[src/rtl/dvi_timing_gen.sv]
// DVI/VGA raster timing generator: waits for transmitter setup, then sweeps
// (h_cnt, v_cnt) and emits registered sync, data-enable and pixel coordinates.
module dvi_timing_gen #(
    parameter int H_ACTIVE = 640,
    parameter int H_FP     = 16,
    parameter int H_SYNC   = 96,
    parameter int H_BP     = 48,
    parameter int V_ACTIVE = 480,
    parameter int V_FP     = 10,
    parameter int V_SYNC   = 2,
    parameter int V_BP     = 33,
    parameter bit SYNC_POL = 1'b0
) (
    input  logic        clk,
    input  logic        reset,
    input  logic        iic_done,
    output logic        hsync,
    output logic        vsync,
    output logic        de,
    output logic [10:0] x,
    output logic [10:0] y,
    output logic        frame_start,
    output logic        running
);

    // state | meaning
    // IDLE  | waiting for iic_done; outputs parked
    // ARM   | one cycle, clears counters
    // RUN   | raster sweep; leaves only at the last pixel of a frame
    typedef enum logic [1:0] {IDLE, ARM, RUN} state_t;

    localparam int H_TOTAL = H_ACTIVE + H_FP + H_SYNC + H_BP;
    localparam int V_TOTAL = V_ACTIVE + V_FP + V_SYNC + V_BP;

    localparam logic [10:0] H_LAST     = 11'(H_TOTAL - 1);
    localparam logic [10:0] V_LAST     = 11'(V_TOTAL - 1);
    localparam logic [10:0] H_VIS      = 11'(H_ACTIVE);
    localparam logic [10:0] V_VIS      = 11'(V_ACTIVE);
    localparam logic [10:0] HS_START   = 11'(H_ACTIVE + H_FP);
    localparam logic [10:0] HS_END     = 11'(H_ACTIVE + H_FP + H_SYNC);
    localparam logic [10:0] VS_START   = 11'(V_ACTIVE + V_FP);
    localparam logic [10:0] VS_END     = 11'(V_ACTIVE + V_FP + V_SYNC);
    localparam logic        SYNC_IDLE  = ~SYNC_POL;

    state_t      state, state_next;
    logic [10:0] h_cnt, v_cnt, h_next, v_next;
    logic        last_pixel, visible, hs_act, vs_act, origin;

    assign last_pixel = (h_cnt == H_LAST) && (v_cnt == V_LAST);
    assign visible    = (h_cnt < H_VIS) && (v_cnt < V_VIS);
    assign hs_act     = (h_cnt >= HS_START) && (h_cnt < HS_END);
    assign vs_act     = (v_cnt >= VS_START) && (v_cnt < VS_END);
    assign origin     = (h_cnt == 11'd0) && (v_cnt == 11'd0);

    always_comb begin
        state_next = state;
        h_next     = h_cnt;
        v_next     = v_cnt;
        case (state)
            IDLE: begin
                if (iic_done) state_next = ARM;
            end
            ARM: begin
                state_next = RUN;
                h_next     = 11'd0;
                v_next     = 11'd0;
            end
            RUN: begin
                if (h_cnt == H_LAST) begin
                    h_next = 11'd0;
                    v_next = (v_cnt == V_LAST) ? 11'd0 : v_cnt + 11'd1;
                end else begin
                    h_next = h_cnt + 11'd1;
                end
                // A low iic_done is only honoured at the frame boundary, so a
                // re-rise before then cancels the stop.
                if (last_pixel && !iic_done) state_next = IDLE;
            end
            default: state_next = IDLE;
        endcase
    end

    always_ff @(posedge clk) begin
        if (reset) begin
            state       <= IDLE;
            h_cnt       <= 11'd0;
            v_cnt       <= 11'd0;
            de          <= 1'b0;
            x           <= 11'd0;
            y           <= 11'd0;
            frame_start <= 1'b0;
            running     <= 1'b0;
            hsync       <= SYNC_IDLE;
            vsync       <= SYNC_IDLE;
        end else begin
            state   <= state_next;
            h_cnt   <= h_next;
            v_cnt   <= v_next;
            running <= (state_next == RUN);
            if (state == RUN) begin
                de          <= visible;
                x           <= visible ? h_cnt : 11'd0;
                y           <= visible ? v_cnt : 11'd0;
                frame_start <= origin;
                hsync       <= hs_act ? SYNC_POL : SYNC_IDLE;
                vsync       <= vs_act ? SYNC_POL : SYNC_IDLE;
            end else begin
                de          <= 1'b0;
                x           <= 11'd0;
                y           <= 11'd0;
                frame_start <= 1'b0;
                hsync       <= SYNC_IDLE;
                vsync       <= SYNC_IDLE;
            end
        end
    end

endmodule

[config.mk]
export PLATFORM = asap7
export DESIGN_NAME = dvi_timing_gen
export DESIGN_NICKNAME = d
export VERILOG_FILES = /design/src/rtl/dvi_timing_gen.sv
export SDC_FILE = /design/constraint.sdc
export NUM_CORES = 1
export LEC_CHECK = 0
export ABC_AREA = 0
export ABC_CLOCK_PERIOD_IN_PS = 450
export BUFFER_PORTS_ARGS = -buffer_cell BUFx2_ASAP7_75t_R
export CORE_AREA = 2 2 11.2 11.4
export CORNER = TC
export DETAILED_ROUTE_END_ITERATION = 10
export DIE_AREA = 0 0 13.2 13.4
export PLACE_DENSITY = 0.59
export SLEW_MARGIN = 20
export SYNTH_ARGS = -nofsm -noshare
export SYNTH_HDL_FRONTEND = slang
export SYNTH_SLANG_ARGS = --single-unit
export TNS_END_PERCENT = 50
[constraint.sdc]
# times in ps, capacitances in fF
create_clock -name clk -period 450 [get_ports clk]
set_input_delay 90 -clock clk [delete_from_list [all_inputs] [get_ports clk]]
set_output_delay 90 -clock clk [all_outputs]
set_load 5 [all_outputs]
**Word-level counts from Yosys, hierarchy flattened**

Cells that the tools add are included.

- Register bits: 51
- Logic and storage cells: 50
- Input bits: 3
- Output and inout port bits: 27

- Bitwise logic cells: 2
- Add/sub/neg operators: 2
- Reduce and logical (&&, ||, !) cells: 14
- Magnitude comparators: 6
- Muxes and demuxes: 10
- Eq/ne operators: 6

Operator list:

| operator | count |
|---|---|
| $pmux 11 s2 | 2 |
| $mux 11 | 3 |
| $add 11x1->11 const B | 2 |
| $eq 11x10->1 const B | 2 |
| $logic_not 11->1 | 2 |
| $lt 11x10->1 const B | 2 |
| $lt 11x9->1 const B | 2 |
| $ge 11x10->1 const B | 1 |
| $ge 11x9->1 const B | 1 |
| $logic_and 1x1->1 | 6 |
| $pmux 2 s3 | 1 |
| $eq 2x2->1 const B | 2 |
| $mux 2 | 2 |
| $reduce_or 3->1 | 1 |
| $eq 2x1->1 const B | 1 |
| $logic_not 2->1 | 1 |
| $mux 1 | 2 |
| $ne 2x2->1 const B | 1 |
| $not 1->1 | 2 |
| $reduce_and 2->1 | 1 |
| $reduce_bool 2->1 | 1 |
| $reduce_or 2->1 | 1 |
| $logic_not 1->1 | 1 |

**Depth between registers and ports, before layout**

Gate-level depths: netlist of the first run.

- Word-level depth: 6
- Mapped depth: 8

**Worst setup path before layout of the first run**

OpenSTA, ideal clock, no wires.

- Kind: register to register
- Start: reg h_cnt[4]
- End: reg v_cnt[10]
- Arrival time: 305.7 ps
- Setup time: 20.7 ps
- Stages on the path, launching flop included: 8
- Slack: 123.6 ps
- Cells stage by stage: DFFHQNx1 -> OR5x1 -> OR5x1 -> OA21x2 -> BUFx6f -> BUFx12f -> OR3x1 -> AOI21x1

- Cells in the longest elaborated chain, start to end: 3

Ends and longest elaborated chain:

| item | line | RTL |
|---|---|---|
| from (decl) | 46 | `logic [10:0] h_cnt, v_cnt, h_next, v_next;` |
| from (signal assigned) | 97 | `h_cnt <= h_next;` |
| $eq 11x10->1 | 69 | `if (h_cnt == H_LAST) begin` |
| $ne 2x2->1 (no line) | - |  |
| $reduce_and 2->1 (no line) | - |  |
| to (signal assigned) | 98 | `v_cnt <= v_next;` |
| to (decl) | 46 |  |

Every way passes these cells.
A chain may end at the register's enable or synchronous reset.

**Final worst setup path of the first run**

- Start: reg h_cnt[0]
- End: reg v_cnt[9]

Same word-level chain as after synthesis.

==> impl_summary.md, run 1 <==
Floorplan
The initial core utilization is 39.0%. The floorplan has 34 rows. 30 I/O pins were placed. The floorplan step set the die width to 13.2 um. The floorplan step set the die height to ~13 um. The floorplan step defined a core boundary enclosing 83.8 sq um. The total die area is 177 sq um.

Worst hold path
The class of the tightest hold or removal check is input pin to register. Counting instances, the worst hold path has a depth of 2.

Global routing
The total routing resource utilization after global routing is 3.80%. The final global-route overflow total is 0. The via count of the first global-routing pass was 1940. Entering global routing, the biggest net connects 21 pins. The first global-routing pass estimated 912 um of wire.

Detailed routing
Wires add up to 548 um. The routed layout has 2116 vias. The remaining antenna violation count is 0. In this run, the number of DRC markers left after iteration 0 of detailed routing was 75.

The M2 wire length is 229 um. After detailed routing, the average wire length per cell comes to approximately 1.6 um. After detailed routing, the M3 layer carries between 200 and 300 um of wire. After detailed routing, the M4 layer carries 47 um of wire. Using the TritonRoute via totals, the vias-per-cell ratio works out to 6.03.

The number of remaining DRC errors is 0. The count of TritonRoute iterations in the first routing pass is 5.

CTS
At the later pin of the worst-skew pair, clock insertion delay measures 59 ps. The cell sitting at the root of the clock tree is a BUFx2. For this design, the sink count on the clock tree is 50.

The number of H-tree branching levels is 2. The clock passes through at most 2 buffers. The number of setup buffers added after CTS is 0. Post-CTS repair changed the size of 0 cells. The clock-pin slew on the worst setup and hold paths is 47 ps. The quantity of hold-fixing buffers added after cts is 0. Buffers inserted during clock tree synthesis total 5. TritonCTS built the clock tree.

Run
The max-capacitance violation count is 0.

Logic synthesis
After synthesis, the share of flip-flops with an asynchronous set or reset is 0%. The gate count after technology mapping is 262. The post-synthesis register bit count is 50. In this run the cell area of the synthesized design comes to 32.6 sq um. For this run, the number of Yosys warnings is 1. Averaged over all synthesized cells, the footprint is 0.125 sq um. The most used flip-flop cell after synthesis is DFFHQNx1. The sequential cell area fraction in the yosys report is 44.7%. The distinct cell type count of the synthesized netlist is 26.

STA
For the final routed database, the setup TNS stands at 0 ps. Setup repair after global routing left no endpoint under its margin. Setup violations remaining at the end of the flow were counted as 0. The worst pin sits at a relative slew slack of about 72%. The worst path uses 82.7% of the clock period. Hold is met by 41.9 ps. The measured slew at the worst slew-check pin is 88.6 ps. The number of pins exceeding their max-slew limit in the final report is 0. The number of hold violations in the final report was 0.

The setup slack after layout is 77.6 ps. Static timing analysis puts the maximum clock frequency at 2690 MHz. The shortest period the worst path allows is 372 ps. Clock skew on the completed layout was measured at 6.78 ps.

Pwr
The power per unit of standard cell area is 6300 nW/um^2. The worst-case IR drop observed on VDD is approximately 1.5 mV. Summed over all cells, the static leakage comes to 32.2 nW.

Layout
At the end of the flow, the number of nets in the layout was 285. The area growth from synthesis to layout is 10.6%. The number of antenna diodes in the final layout is 0. The post-route netlist has 23.0% of its cells at a drive strength greater than 1.

Place
Detailed placement ended at an HPWL of 408 um. Routability-driven placement finished with a final weighted congestion of between 0.5 and 0.6. Port buffering added 29 buffers.

Timing analysis after detailed placement gives a worst setup slack of 90.6 ps.

Worst setup path
STA classifies the critical path startpoint as a register. Measured in cells, the most critical reg-to-reg path has a length of 5. The worst path required time is 492 ps. Along the worst path, the maximum fanout reaches 18. The endpoint type of the worst setup path is a register. The type of the worst setup path is register to register. At the worst endpoint, the arrival time is between 400 and 500 ps.

Outcome
The run finished with clean final reports.
==> registers in the layout, indices dropped and copies added (netlist names) <==
register	count
vsync	1
x	11
y	11
de	1
hsync	1
h_cnt	11
frame_start	1
state	1
v_cnt	11
running	1
==> per-stage QoR <==
stage          std cells  area, sq um  util (%)  power, mW
2_1_floorplan        264         32.7         -      0.154
3_3_place_gp         343         35.2      42.0      0.155
4_1_cts              351         36.1      43.1      0.228
3_5_place_dp         343         35.2      42.0      0.155
6_report             351         36.1      43.1      0.227
5_1_grt              351         36.1      43.1      0.233
==> kinds of logic (layout without fill, tap and decap cells) <==
group | count (synthesis) | after routing | synth area share [%]
and+or+nand+nor | 95 | 95 | 27.5
AOI/OAI and AO/OA | 43 | 43 | 14.6
xor gates and xnor gates | 1 | 1 | 0.491
other | 1 | 3 | 0.134
DFF | 50 | 50 | 44.7
buffers and inverters | 72 | 91 | 12.6
==> cell usage in the layout (no fill, tap or decap), types with 8 or more instances in the layout <==
cell type,count
OA211x2,9
OR4x1,11
DFFHQNx1,50
OR3x1,14
AND3x1,13
OR5x1,8
BUFx2,35
NOR2x1,25
INVx1,52
OAI21x1,14
==> cell type report <==
type	count	area, sq um
clock buffers	7	0.875
clock inverters	1	0.0729
fillers	429	47.7
inverters	52	2.27
multi-input cells	139	13.9
flip-flops and latches	50	14.6
well taps	68	1.98
tie cells	3	0.131
repair buffers	31	2.29
==> synthesized netlist by cell type, types with 4 or more instances <==
| cell type | instances | area share, % |
|---|---|---|
| INVx1 | 52 | 7.0 |
| OR3x1 | 14 | 3.8 |
| AND4x1 | 7 | 2.2 |
| NAND2x1 | 5 | 1.3 |
| AO32x1 | 4 | 1.4 |
| OR4x1 | 11 | 3.4 |
| AND2x2 | 6 | 1.6 |
| DFFHQNx1 | 50 | 45 |
| OA21x2 | 7 | 2.2 |
| BUFx2 | 16 | 3.6 |
| AO21x1 | 6 | 1.6 |
| NOR2x1 | 25 | 6.7 |
| AND3x1 | 13 | 3.5 |
| OR5x1 | 8 | 2.9 |
| OAI21x1 | 14 | 5.0 |
| OA211x2 | 9 | 3.2 |
==> layer usage <==
metal / part of all wire [%] / vias up / track usage (%)
M7: 0 / - / 0
M6: 0 / 0 / 0
M5: 3.1 / 0 / 1.26
M4: 8.6 / 18 / 1.46
M3: 46 / 113 / 7.31
M2: 42 / 1083 / 8.43
M1: - / 902 / -
==> final timing paths <==
kind,slack (ps),startpoint,end
worst max-delay path,78,h_cnt[0],v_cnt[9]
worst min-delay path,42,iic_done,state[0]
worst max register to register,78,h_cnt[0],v_cnt[9]
worst min register to register,56,v_cnt[9],v_cnt[9]
==> worst max-delay path: stages (launching register included) <==
cell and delay (ps):
DFFHQNx1 90, OR5x1 68, OR5x1 65, OA21x2 57, OR5x1 58, OAI21x1 10
==> report_power, final <==
part | switching (mW) | internal (mW) | leakage [nW]
sequential | 0.00203 | 0.131 | 11.0
clock | 0.0426 | 0.0365 | 1.20
combinational | 0.0102 | 0.00464 | 20.0
(Power assumes the default switching activity.)
==> run 2: changes to the inputs <==
- ABC_CLOCK_PERIOD_IN_PS: 450 -> 310
- PLACE_DENSITY: 0.59 -> 0.61
- clock period: 450 -> 310 ps (I/O delays scaled with it)
==> run 2 against run 1 <==
Compared with the run above:
- sequential share of layout area fell by 2.4 points
- routed wire length rose by 13%
- final cell count rose by 7.1%
- register-to-register slack got worse by 63 ps
- clock power rose by 45%
- non-clock buffer count rose by 25
- clock-buffer cell count did not move
==> impl_summary.md, run 2 (synthesis results as in run 1) <==
Global routing
The via count of the first global-routing pass came to 2075 (+7.0%). The total routing resource utilization after global routing is 4.33% (+0.53 points). The final global-route overflow total was 0 (unchanged). The global-route wire length before repair is 1000 um (+10%). The maximum number of pins on one net before global-route repair is 21 (unchanged).

CTS
The TritonCTS buffer count was 5 (unchanged). The quantity of hold-fixing buffers added after cts is 0 (unchanged). The insertion delay to the later sink of the worst-skew pair is 57 ps (about the same). The clock-pin slew on the worst setup and hold paths came to 45 ps (-2 ps). The sink count of the clock tree is 50 (unchanged). The clock root buffer is BUFx2.

The post-cts repair resize count is 0 (unchanged). The number of setup buffers added after CTS came to 0 (unchanged). The number of H-tree branching levels was 2 (unchanged). The maximum buffer depth of the clock tree was 2 (unchanged).

TritonCTS built the clock tree.

Floorplan
The die boundary width is 13.2 um (unchanged). The count of pins on the block boundary is 30 (unchanged). The initial core utilization is 39.0% (unchanged). The height of the die was 13.4 um (unchanged). The number of rows in the core area is 34 (unchanged). The placeable core region is 83.8 sq um (unchanged).

The total die area is 177 sq um (unchanged).

Place
The placer's final routability congestion estimate is 0.540 (-0.46%). The half-perimeter wire length after placement is 465 um (+14%). The area of placed instances came to 37.4 sq um (+6.4%). The number of placed instances, taps included is 368 (+7.3%).

The worst setup slack before clock tree synthesis came to 18.5 ps (-72.1 ps). The number of port buffers came to 29 (unchanged).

Detailed routing
The M4 wirelength from detailed routing came to 43 um (-8.5%). The final routed wire length divided by cell count was 1.64 um (+5.1%). The count of TritonRoute iterations in the first routing pass is 3 (-2). The remaining antenna violation count is 0 (unchanged). The ratio of routed vias to standard cells is 5.93 (-1.7%). The routed wire length was 617 um (+13%). The via count is 2229 (+5.3%). The M2 wire length is 262 um (+14%). The sum of M3 wire segment lengths after detailed routing is 295 um (+17%). The number of remaining DRC errors is 0 (unchanged). The starting DRC count in detailed routing came to 50 (-33%).

Worst setup path
The worst path required time was 357 ps (-135 ps). The arrival time of data at the critical path endpoint is 342 ps (-72 ps). By startpoint and endpoint, the worst setup path is classified as register to register. The highest fanout seen on the critical path came to 14 (-4).

The worst setup path is captured at a register. STA classifies the critical path startpoint as a register.

Pwr
The leakage power total was 37.1 nW (+16%). The total power draw is 0.333 mW (+47%). The power per unit of standard cell area is 8690 nW/um^2 (+38%). The worst-case vdd ir drop is 2.57 mV (+76%).

STA
The period utilization is 95.4% (+13 points). The shortest period the worst path allows is 296 ps (-76.7 ps). The number of pins exceeding their max-slew limit in the final report came to 0 (unchanged). The tightest slew margin relative to the limit was 72.9% (+0.56 points). The final sum of negative setup slack is 0 ps (unchanged).

The number of setup violations in the final report was 0 (unchanged). The number of hold violations in the final report was 0 (unchanged). The worst hold-check slack is 15.2 ps (-26.7 ps).

The worst-case clock skew is 5.32 ps (-1.46 ps). Setup repair after global routing left no endpoint under its margin. The measured slew at the worst slew-check pin is 86.8 ps (-1.78 ps). The setup slack after layout was 14.3 ps (-63.3 ps).

The upper clock frequency limit came to 3380 MHz (+26%).

Layout
The final-stage net count is 310 (+8.8%). The fraction of final layout cells sized beyond drive strength 1 is 29.2% (+6.3 points). The number of cells in the finished layout apart from fillers is 376 (+7.1%). The final instance area came to 38.4 sq um (+6.2%).

The antenna diode instance count came to 0 (unchanged). The end-of-flow core utilization is 45.8% (+2.7 points). The area growth from synthesis to layout is 17.5%. The library cells used most frequently in the layout, excluding fill and tap cells, are INVx1 (52), DFFHQNx1 (50), BUFx2 (35), BUFx3 (26), NOR2x1 (25). Leaving out fill and tap cells, the most frequent cell in the layout is INVx1.

Run
The max-capacitance violation count is 0 (unchanged).

Worst hold path
The class of the tightest hold or removal check is input pin to register.

Outcome
The run finished with clean final reports.
[run 2: worst paths after layout]
check | cells past startpoint | end | slack, ps | start
worst max-delay path | 6 | v_cnt[5] | 14 | h_cnt[2]
worst min-delay path | 2 | state[0] | 15 | iic_done
worst max register to register | 6 | v_cnt[5] | 14 | h_cnt[2]
worst min register to register | 1 | v_cnt[9] | 56 | v_cnt[9]
[run 2: final cells by class]
type	instances	area, sq um
fillers	455	45.4
flip-flops and latches	50	14.6
multi-input cells	139	13.9
repair buffers	56	4.53
inverters	52	2.27
well taps	68	1.98
clock buffers	7	0.875
tie cells	3	0.131
clock inverters	1	0.0729
[run 2: layer usage]
metal  track usage, %  up-vias  share of wire (%)
M1                  -      952                  -
M2               9.94     1154                 42
M3               8.47      105                 48
M4               1.17       18                7.0
M5               1.38        0                2.4
M6                  0        0                  0
M7                  0        -                  0
[run 2: report_power, final]
group / total (mW) / switching (mW) / internal [mW]
combinational: 0.0265 / 0.0173 / 0.00920
clock: 0.115 / 0.0616 / 0.0529
sequential: 0.192 / 0.00149 / 0.191
total: 0.333 / 0.0803 / 0.253
[run 2: critical path, stage by stage (launching register included)]
cell and delay [ps]:
DFFHQNx1 61, OR5x1 53, OR5x1 45, OA21x2 48
BUFx3 35, OAI21x1 13, OA211x2 28
